### src/rtl/calc_keypad_controller.sv
// rtl/calc_keypad_controller.sv - cursor-driven keypad front end for a 16-bit calculator ALU
module calc_keypad_controller #(
  parameter int MAX_DIGITS = 4
) (
  input  logic        clk,
  input  logic        rst,
  input  logic        btn_up,
  input  logic        btn_down,
  input  logic        btn_left,
  input  logic        btn_right,
  input  logic        btn_center,
  input  logic        mode,
  input  logic        alu_done,
  input  logic [15:0] alu_result,
  output logic [2:0]  pos_x,
  output logic [1:0]  pos_y,
  output logic [15:0] op1,
  output logic [15:0] op2,
  output logic [2:0]  op,
  output logic [15:0] input_screen,
  output logic [1:0]  state,
  output logic        alu_start
);

  typedef enum logic [1:0] {
    S_OP1    = 2'd0,
    S_OP2    = 2'd1,
    S_WAIT   = 2'd2,
    S_RESULT = 2'd3
  } state_t;

  state_t      cur;
  logic [15:0] entry;
  logic [2:0]  count;

  // Linear key index: 0..15 digits, 16..20 operators, 21 CE, 22 CLR, 23 EXE.
  logic [4:0]  key_idx;
  logic        digit_legal;
  logic        is_op;
  logic        is_ce;
  logic        is_clr;
  logic        is_exe;
  logic        room;
  logic [2:0]  op_code;
  logic [15:0] shifted;

  assign key_idx     = {3'b000, pos_y} * 5'd6 + {2'b00, pos_x};
  assign digit_legal = (key_idx < 5'd16) && (mode || (key_idx[3:0] < 4'd10));
  assign is_op       = (key_idx >= 5'd16) && (key_idx <= 5'd20);
  assign is_ce       = (key_idx == 5'd21);
  assign is_clr      = (key_idx == 5'd22);
  assign is_exe      = (key_idx == 5'd23);
  assign room        = (count < 3'(MAX_DIGITS));
  assign op_code     = key_idx[2:0];
  assign shifted     = {entry[11:0], key_idx[3:0]};
  assign state       = cur;

  always_ff @(posedge clk) begin
    if (rst) begin
      pos_x        <= 3'd0;
      pos_y        <= 2'd0;
      op1          <= 16'd0;
      op2          <= 16'd0;
      op           <= 3'd0;
      input_screen <= 16'd0;
      cur          <= S_OP1;
      alu_start    <= 1'b0;
      entry        <= 16'd0;
      count        <= 3'd0;
    end else begin
      alu_start <= 1'b0;

      // Cursor moves in every state; the key decoded below uses the pre-move position.
      if (btn_up)
        pos_y <= pos_y - 2'd1;
      else if (btn_down)
        pos_y <= pos_y + 2'd1;
      else if (btn_left)
        pos_x <= (pos_x == 3'd0) ? 3'd5 : pos_x - 3'd1;
      else if (btn_right)
        pos_x <= (pos_x == 3'd5) ? 3'd0 : pos_x + 3'd1;

      if (btn_center && is_clr) begin
        op1          <= 16'd0;
        op2          <= 16'd0;
        op           <= 3'd0;
        entry        <= 16'd0;
        count        <= 3'd0;
        input_screen <= 16'd0;
        cur          <= S_OP1;
      end else begin
        case (cur)
          S_OP1, S_OP2: begin
            if (btn_center) begin
              if (digit_legal) begin
                if (room) begin
                  entry        <= shifted;
                  count        <= count + 3'd1;
                  input_screen <= shifted;
                end
              end else if (is_op) begin
                op <= op_code;
                if (cur == S_OP1) begin
                  op1          <= entry;
                  entry        <= 16'd0;
                  count        <= 3'd0;
                  input_screen <= 16'd0;
                  cur          <= S_OP2;
                end
              end else if (is_ce) begin
                entry        <= 16'd0;
                count        <= 3'd0;
                input_screen <= 16'd0;
              end else if (is_exe && (cur == S_OP2)) begin
                op2       <= entry;
                alu_start <= 1'b1;
                cur       <= S_WAIT;
              end
            end
          end

          S_WAIT: begin
            if (alu_done) begin
              input_screen <= alu_result;
              op1          <= alu_result;
              entry        <= 16'd0;
              count        <= 3'd0;
              cur          <= S_RESULT;
            end
          end

          S_RESULT: begin
            if (btn_center) begin
              if (digit_legal) begin
                entry        <= {12'd0, key_idx[3:0]};
                count        <= 3'd1;
                input_screen <= {12'd0, key_idx[3:0]};
                cur          <= S_OP1;
              end else if (is_op) begin
                op           <= op_code;
                entry        <= 16'd0;
                count        <= 3'd0;
                input_screen <= 16'd0;
                cur          <= S_OP2;
              end else if (is_ce) begin
                entry        <= 16'd0;
                count        <= 3'd0;
                input_screen <= 16'd0;
                cur          <= S_OP1;
              end
            end
          end

          default: cur <= S_OP1;
        endcase
      end
    end
  end

endmodule

### config.mk
export PLATFORM = ihp-sg13g2
export DESIGN_NAME = calc_keypad_controller
export DESIGN_NICKNAME = d
export VERILOG_FILES = /design/src/rtl/calc_keypad_controller.sv
export SDC_FILE = /design/constraint.sdc
export NUM_CORES = 1
export LEC_CHECK = 0
export BUFFER_PORTS_ARGS = -buffer_cell sg13g2_buf_4
export CAP_MARGIN = 25
export CORE_MARGIN = 30
export CORE_UTILIZATION = 50
export CTS_BUF_LIST = sg13g2_buf_4
export DETAILED_ROUTE_END_ITERATION = 8
export PLACE_DENSITY = 0.74
export REMOVE_ABC_BUFFERS = 1
export SYNTH_ARGS = -nofsm -noshare
export SYNTH_HDL_FRONTEND = slang
export SYNTH_SLANG_ARGS = --single-unit
### constraint.sdc
create_clock -name clk -period 1.47 [get_ports clk]
set_input_delay 0 -clock clk [delete_from_list [all_inputs] [get_ports clk]]
set_output_delay 0 -clock clk [all_outputs]
set_load 0.1 [all_outputs]
# [Yosys cells after proc, flatten, opt, wreduce, memory -nomap -nowiden]
# Index checks and enable logic that the tools add are counted.
[word_totals] register_bits=78 in_bits=25 word_cells=123
[op_classes] add_sub_neg=6 n_mul=1 order_cmp=5 eq_ne=19 mux=55 bitwise=7 n_reduce_logical=20
[op_table] op="2-to-1 mux 16 bit" n=22
[op_table] op="one-hot mux 16 bit (3 select lines)" n=2
[op_table] op="2-to-1 mux 3 bit" n=14
[op_table] op="one-hot mux 16 bit (2 select lines)" n=1
[op_table] op="2-to-1 mux 2 bit" n=13
[op_table] op="equality test 5 bit, second input constant" n=3
[op_table] op="inequality test 2 bit, second input constant" n=6
[op_table] op="inequality test 3 bit, second input constant" n=4
[op_table] op="AND reduction 6 bit" n=2
[op_table] op="one-hot mux 3 bit (3 select lines)" n=1
[op_table] op="inequality test 4 bit, second input constant" n=2
[op_table] op="AND reduction 8 bit" n=1
[op_table] op="inverter 1 bit" n=7
[op_table] op="OR reduction 7 bit" n=1
[op_table] op="adder 3 x 1 -> 3 bit, second input constant" n=2
[op_table] op="one-hot mux 2 bit (3 select lines)" n=1
[op_table] op="nonzero test 2 bit" n=3
[op_table] op="adder 5 x 3 -> 5 bit" n=1
[op_table] op="greater-or-equal comparator 5 bit, second input constant" n=1
[op_table] op="less-or-equal comparator 5 bit, second input constant" n=1
[op_table] op="less-than comparator 5 bit, second input constant" n=1
[op_table] op="AND reduction 5 bit" n=1
[op_table] op="equality test 2 bit, second input constant" n=2
[op_table] op="logical AND 1 bit" n=4
[op_table] op="16 further kinds" n=17

# [Logic depth before layout (Yosys ltp)]
# Gate-level depths: netlist (run 1).
[logic_depth] depth_word=10 depth_mapped=10

# [Worst setup path before layout (run 1)]
# OpenSTA, ideal clock, no wires.
[synth_path] path_type="reg-to-reg" startpoint="reg cur[1] (netlist: state[1])" endpoint="reg input_screen[10]" setup_ns=0.123 arrival_ns=1.557 t_required_ns=1.347 setup_slack_ns=-0.210 stages_incl_launch_ff=11 n_path_buf=4 path_cell_list="dfrbpq_1 > buf_16 > nor2b_2 > buf_8 > nand2_2 > a221oi_1 > nand3_1 > nand2_2 > buf_8 > buf_16 > o21ai_1"
[synth_via] elab_chain_cells=4 elab_cells_between_ends=12 cone_classes="8 x eq/ne; 1 x mux; 3 x reduce/logical"
[synth_lines] element="from (decl)" line_no="32" rtl="state_t cur;"
[synth_lines] element="from (signal assigned)" line_no="66" rtl="cur <= S_OP1;"
[synth_lines] element="from (signal assigned)" line_no="90" rtl="cur <= S_OP1;"
[synth_lines] element="from (signal assigned)" line_no="108" rtl="cur <= S_OP2;"
[synth_lines] element="equality test 2 x 1 -> 1 bit / zero test 2 bit (equally long branches)" line_no="92, 103"
[synth_lines] element="OR reduction 2 bit" line_no="92" rtl="case (cur)"
[synth_lines] element="inequality test 4 bit (no line) (tied with other cells)"
[synth_lines] element="AND reduction 5 bit (no line)"
[synth_lines] element="to (signal assigned)" line_no="99" rtl="input_screen <= shifted;"
[synth_lines] element="to (signal assigned)" line_no="124" rtl="input_screen <= alu_result;"
[synth_lines] element="to (signal assigned)" line_no="137" rtl="input_screen <= {12'd0, key_idx[3:0]};"
[synth_lines] element="to (decl)" line_no="20" rtl="output logic [15:0] input_screen,"
# Several ways; a longest one is shown, not always the timed one.
# A chain may end at the register's enable or synchronous reset.

# [Worst setup path in the final report (run 1)]
[layout_path] startpoint="reg cur[0] (netlist: state[0])" endpoint="reg input_screen[10]"
# The elaborated chain is that of the path after synthesis.

==> metrics.txt, run 1 <==
TritonCTS Buffers=17; maximum number of pins on one net before global-route repair=17; worst IR drop on VDD=8.52 mV; total number of clock tree sinks=78; flip-flop and latch count after synthesis=78; post-layout min period=1.39 ns; DRC marker count from the first detailed-route iteration=183; Via Count=3901; most common cell in the netlist=sg13g2_dfrbpq_1; Critical Path Max Stage Delay=0.25 ns; Yosys Warn Count=1; num ports=84; vias in the first global route=3963; number of nets in the finished design=724; transition time at the pin with the least slew margin=0.268 ns; post-synthesis sequential area ratio=0.507; clock transition time at the flip-flop clock pins of the worst setup and hold paths=0.05 ns; total routed wirelength=17300 um; cells along the critical path=and3_1 > a221oi_1 > nand2b_1 > nor4_2 > buf_2 > buf_1 > a22oi_1 > o21ai_1; Die X=183 um; dominant synthesized flop cell=sg13g2_dfrbpq_1; buffer cell driving the clock tree root=sg13g2_buf_4; total routing usage reported by global routing=0.0696; post-detail-place hpwl=13800 um; Metal3 wire len=7670 um; wire length of the first global-routing pass=26600 um; starting utilization of the core area=0.509; Mapped Area=0.00754 mm^2; detailed-route vias per instance=5.58; power density of the placed cells=463 mW/mm^2; Worst Path Max Fanout=8; final clock period utilization by the worst path=0.944; placed instance count=657; instance count of the mapped netlist=478; number of hold violations in the final report=0; share of post-route cells with drive strength above 1=0.193; final estimated routing congestion in global placement=0.521; post-layout instance area=0.00991 mm^2; cell type with the highest aggregate area in the netlist=sg13g2_dfrbpq_1; antenna diode count=0; H-Tree Level Count=4; Hold WC Path Type=input port to flip-flop; unique cell type count in the Yosys netlist=36; number of setup violations in the final report=0; Slew HR=0.893; cell area reported after detailed placement=0.00932 mm^2; well tap count=0; number of max-cap violations=0; layout-stage area growth over the synthesis result=31.5%; syn_area_per_cell=15.8 um^2; proportion of netlist area held by the largest area contributor=0.507; Worst path slowest cell=sg13g2_dfrbpq_1; Buf/Inv on CP=2; area of the placeable core=0.0148 mm^2; Worst EP arrival=1.54 ns; leading cell types by count after synthesis=sg13g2_dfrbpq_1, sg13g2_nand2_1, sg13g2_a21oi_1, sg13g2_o21ai_1, sg13g2_nor2_1; Skew-Pair Late Insertion Delay=0.28 ns; WP data required=1.63 ns; number of standard cells in the final layout excluding fillers=699; DRC violation count after routing=0; final standard cell utilization of the core=0.669; topmost layer with routed signal wires=Metal4; floorplan row count=32; Metal4 Routed Length=529 um; overall power=4.59 mW; Setup Skew=0.00696 ns; area enclosed by the die boundary=0.0334 mm^2; sum of routed wire segments on Metal2=9150 um; run status=complete, but fails checks; startpoint type of the worst setup path=flip-flop; cell family with most CP delay=simple AND/OR/NAND/NOR gates; Max Clk Rate=0.721 GHz; I/O Buffers=83; router iterations before antenna repair=4; average wire per cell in the routed design=24.8 um; leakage=365 nW; maximum clock path buffer count=2; number of max-fanout violations in the final report=1; category of the critical setup timing path=flip-flop to flip-flop; total global routing overflow=0; antenna-violating nets left=0; initial antenna violation count=0; failing checks=max-fanout violations; largest cells by area after synthesis=sg13g2_dfrbpq_1, sg13g2_a21oi_1, sg13g2_o21ai_1; Die Ht=183 um; Setup crit end kind=flip-flop; clock tree from TritonCTS=built; number of max-slew violations in the final report=0
## placed cells by master, fill, tap and decap left out, types with 2 or more instances in the layout
master                instances
sg13g2_a21o_1                 5
sg13g2_a21oi_1               52
sg13g2_a221oi_1               6
sg13g2_a22oi_1               13
sg13g2_and2_1                 7
sg13g2_and3_1                 6
sg13g2_buf_1                 40
sg13g2_buf_2                 13
sg13g2_buf_4                105
sg13g2_buf_8                  3
sg13g2_dfrbpq_1              77
sg13g2_dlygate4sd3_1         16
sg13g2_inv_1                 35
sg13g2_mux2_1                 4
sg13g2_nand2_1               59
sg13g2_nand2_2                3
sg13g2_nand2b_1              21
sg13g2_nand3_1                7
sg13g2_nor2_1                39
sg13g2_nor2b_1               25
sg13g2_nor3_1                 9
sg13g2_nor3_2                 2
sg13g2_nor4_1                 2
sg13g2_o21ai_1               52
sg13g2_or2_1                  2
sg13g2_tiehi                 78
sg13g2_xnor2_1                5
## final timing paths
kind / startpoint / endpoint / slack (ns) / depth (start not counted)
worst min-delay path: alu_result[5] / input_screen[5] / 0.02 / 4
worst min register to register: op2[13] / op2[13] / 0.30 / 2
worst max register to register: state[0] / input_screen[10] / 0.08 / 8
worst max-delay path: state[0] / input_screen[10] / 0.08 / 8
## final cells by class
type,instances,area (um^2)
Clock buffer,17,247
Clock inverter,2,10.9
Fill cell,753,4900
Inverter,34,187
Multi-Input combinational cell,330,3060
Sequential cell,78,3820
Tie cell,78,566
Timing Repair Buffer,160,2020
## registers in the layout, indices dropped and copies added (netlist names)
signal        count
state             2
op2              16
count             3
pos_y             2
input_screen     16
op                3
pos_x             3
op1              16
entry            16
alu_start         1
## timing repair
item	CTS	global route
hold buffers	16	0
endpoints found under the setup margin	0	30
setup buffers	0	7
endpoints found under the hold margin	20	0
gates resized for setup	0	6
## through the flow
| stage | hold slack (ns) | setup slack (ns) | setup TNS, ns |
|---|---|---|---|
| final | 0.0221 | 0.0829 | 0 |
| after floorplan | 0.0559 | -0.918 | -43.74 |
| after global placement | 0.165 | 0.111 | 0 |
| after global routing | 0.0240 | -0.00313 | -0.00600 |
| after CTS | 0.0148 | 0.000371 | 0 |
| after detailed placement | 0.169 | 0.0351 | 0 |
## worst reg2reg max path: cells and delay by family, from the launching register on
| kind | cells | stage delay, ns |
|---|---|---|
| buf+inv | 2 | 0.26 |
| flops | 1 | 0.25 |
| compound gates | 3 | 0.30 |
| simple gates | 3 | 0.45 |
## report_power, final
| group | total [mW] | switching (mW) | internal, mW |
|---|---|---|---|
| clock | 0.917 | 0.491 | 0.425 |
| combinational | 0.667 | 0.416 | 0.251 |
| sequential | 3.01 | 0.0439 | 2.96 |
## cells by family after synthesis
| family | Yosys count | synth area share |
|---|---|---|
| AND/OR/NAND/NOR | 189 | 0.214 |
| AO/OA/AOI/OAI | 130 | 0.168 |
| flip-flops | 78 | 0.507 |
| buffers and inverters | 69 | 0.0867 |
| XOR/XNOR | 6 | 0.0116 |
| multiplexers | 5 | 0.0120 |
| other | 1 | 0.000963 |
## metal layers
metal   GRT usage  up-vias
Metal2      0.177     1798
Metal3      0.109       92
Metal5          0        -
Metal1          -     2011
Metal4          0        0
Note: power is estimated with default switching activity, not from simulation.
==> run 2: changes to the inputs <==
- CTS_BUF_LIST: sg13g2_buf_4 -> sg13g2_buf_16
- HOLD_SLACK_MARGIN: unset -> 0.03
==> run 2 against run 1 <==
Compared with the run above: the flow still finishes with violations (max-fanout violations); sequential share of layout area shrank 1.9 points; combinational power barely moved; first-iteration DRC count grew 34%; worst setup slack worse by 0.048 ns; via count increased by 1.4%; non-clock buffer count grew 1; flip-flop and latch count is the same; final area is 5.2% higher; critical endpoint is now input_screen[7]; largest power group unchanged; fmax shrank 3.3%.
==> metrics.txt, run 2 (same netlist as run 1, synthesis figures left out) <==
share of total power in sequential cells=0.498 (was 0.655); share of post-route cells with drive strength above 1=0.194 (was 0.193); H-Tree Level Count=4 (unchanged); critical path capture point=input_screen[7] (was input_screen[10]); DP Worst Slack=0.0351 ns (unchanged); area of the placeable core=0.0148 mm^2 (unchanged); GR peak layer=Metal2 (unchanged); cell family with most CP delay=simple AND/OR/NAND/NOR gates (unchanged); worst r2r path cells=9 (was 8); number of max-slew violations in the final report=0 (unchanged); Metal3 routing resource usage after global routing=0.110 (was 0.109); total global routing overflow=0 (unchanged); vias in the first global route=3957 (was 3963); Critical Path Max Stage Delay=0.21 ns (was 0.25 ns); setup_tns=0 ns (unchanged); post-layout min period=1.44 ns (was 1.39 ns); DRC violation count after routing=0 (unchanged); instance count on the critical path=9 (was 8); initial antenna violation count=0 (unchanged); Int Pwr=4.90 mW (was 3.64 mW); antenna-violating nets left=0 (unchanged); DRC marker count from the first detailed-route iteration=246 (was 183); buffer cell driving the clock tree root=sg13g2_buf_16 (was sg13g2_buf_4); endpoint of the lowest-slack register-to-register path=input_screen[7] (was input_screen[10]); total routing usage reported by global routing=0.0714 (was 0.0696); area enclosed by the die boundary=0.0334 mm^2 (unchanged); maximum clock path buffer count=2 (unchanged); number of max-cap violations=0 (unchanged); Via Count=3954 (was 3901); final clock period utilization by the worst path=0.976 (was 0.944); category of the critical setup timing path=flip-flop to flip-flop (unchanged); cells along the critical path=buf_1 > nand2b_1 > a21o_1 > and2_1 > nor4_2 > buf_2 > buf_2 > a22oi_1 > o21ai_1 (was and3_1 > a221oi_1 > nand2b_1 > nor4_2 > buf_2 > buf_1 > a22oi_1 > o21ai_1); startpoint type of the worst setup path=flip-flop (unchanged); routing usage on Metal4=0 (unchanged); layout-stage area growth over the synthesis result=38.4% (was 31.5%); average wire per cell in the routed design=25.6 um (was 24.8 um); total routed wirelength=17900 um (was 17300 um); antenna diode count=0 (unchanged); final estimated routing congestion in global placement=0.521 (unchanged); Metal2 demand-to-capacity share in global routing=0.184 (was 0.177); Max Clk Rate=0.697 GHz (was 0.721 GHz); I/O Buffers=83 (unchanged); post-layout instance area=0.0104 mm^2 (was 0.00991 mm^2); clock transition time at the flip-flop clock pins of the worst setup and hold paths=0.02 ns (was 0.05 ns); Hold WC Path Type=input port to flip-flop (unchanged); detailed-route vias per instance=5.65 (was 5.58); Skew-Pair Late Insertion Delay=0.22 ns (was 0.28 ns); clock tree from TritonCTS=built (unchanged); leading cell type in the layout, fill and taps excluded=sg13g2_buf_4 (unchanged); leakage=351 nW (was 365 nW); commonest cells after routing, fill and taps aside=sg13g2_buf_4, sg13g2_tiehi, sg13g2_dfrbpq_1, sg13g2_nand2_1 (unchanged); TritonCTS Buffers=17 (unchanged); Worst Slack Setup Final=0.0350 ns (was 0.0829 ns); worst IR drop on VDD=13.4 mV (was 8.52 mV); Setup crit end kind=flip-flop (unchanged); wire length of the first global-routing pass=27000 um (was 26600 um); failing checks=max-fanout violations (unchanged); post-detail-place hpwl=13800 um (unchanged); power density of the placed cells=582 mW/mm^2 (was 463 mW/mm^2); clock network fraction of total power=0.391 (was 0.200); num ports=84 (unchanged); cell area reported after detailed placement=0.00932 mm^2 (unchanged); Slew HR=0.914 (was 0.893); total number of clock tree sinks=78 (unchanged); Worst Path Max Fanout=6 (was 8); Setup Skew=0.0173 ns (was 0.00696 ns); router iterations before antenna repair=4 (unchanged); Worst path slowest cell=sg13g2_dfrbpq_2 (was sg13g2_dfrbpq_1); maximum number of pins on one net before global-route repair=17 (unchanged); number of nets in the finished design=725 (was 724); most frequent cell on the critical path=sg13g2_buf_2; switching power total=1.17 mW (was 951 uW); number of setup violations in the final report=0 (unchanged); starting utilization of the core area=0.509 (unchanged); Die X=183 um (unchanged); Buf/Inv on CP=3 (was 2); part of the power in combinational logic=0.111 (was 0.145); Die Ht=183 um (unchanged); floorplan row count=32 (unchanged); Worst EP arrival=1.52 ns (was 1.54 ns); transition time at the pin with the least slew margin=0.214 ns (was 0.268 ns); proportion of total power due to net switching=0.193 (was 0.207); WP data required=1.56 ns (was 1.63 ns); number of max-fanout violations in the final report=1 (unchanged); well tap count=0 (unchanged); run status=complete, but fails checks (unchanged); register-to-register setup slack=0.03 ns (was 0.08 ns); number of hold violations in the final report=0 (unchanged); launching element of the worst setup path=pos_x[2] (was state[0]); startpoint of the worst register-to-register path=pos_x[2] (was state[0])
## run 2: changes by cell type in the layout (fill, tap and decap cells not counted), sizes merged
cell | before | now
dlygate4sd3 | 16 | 13
buf | 161 | 165
## run 2: power groups by stage
stage	combinational (mW)	sequential (mW)	clock (mW)
2_1_floorplan	0.226	3.21	0
3_3_place_gp	0.616	3.04	0
3_5_place_dp	0.624	3.04	0
4_1_cts	0.651	3.02	2.41
5_1_grt	0.716	3.03	2.48
6_report	0.670	3.02	2.37
## run 2: final cells by class
cell class / count / area (um^2)
fill: 712 / 4380
sequential: 78 / 3820
multi-input combinational: 330 / 3060
timing repair buffer: 161 / 2010
clock buffer: 17 / 771
tie: 78 / 566
inverter: 34 / 187
clock inverter: 2 / 10.9
## run 2: routing by layer
metal,wire [um],vias up
Metal4,640,3
Metal5,17,-
Metal3,7710,111
Metal2,9530,1825
Metal1,-,2015
## run 2: worst min path at each step
| stage | from | endpoint | slack [ns] | depth (start not counted) |
|---|---|---|---|---|
| 3_5_place_dp | rst | pos_y[0] | 0.17 | 2 |
| 6_report | btn_down | pos_y[0] | 0.05 | 4 |
| 2_1_floorplan | rst | pos_x[0] | 0.06 | 1 |
| 5_1_grt | alu_result[1] | input_screen[1] | 0.05 | 3 |
| 4_1_cts | btn_down | pos_y[0] | 0.04 | 4 |
| 3_3_place_gp | rst | pos_y[0] | 0.17 | 2 |
## run 2: repair_timing
action,in CTS,in global routing
hold buffers,13,0
gates resized for setup,0,4
hold endpoints to repair,17,0
setup buffers,0,11
setup endpoints to repair,0,20
## run 2: worst min-delay path: stages
cell            delay [ns]
sg13g2_buf_4          0.07
sg13g2_nor2_1         0.06
sg13g2_xnor2_1        0.08
sg13g2_nor2_1         0.03
## run 2: stage by stage
step	hold slack [ns]	utilization	power, mW	cells
floorplan	0.0559	-	3.44	520
global placement	0.165	0.629	3.66	657
detailed placement	0.169	0.629	3.67	657
CTS	0.0400	0.697	6.08	689
global route	0.0485	0.704	6.23	700
finish	0.0521	0.704	6.06	700
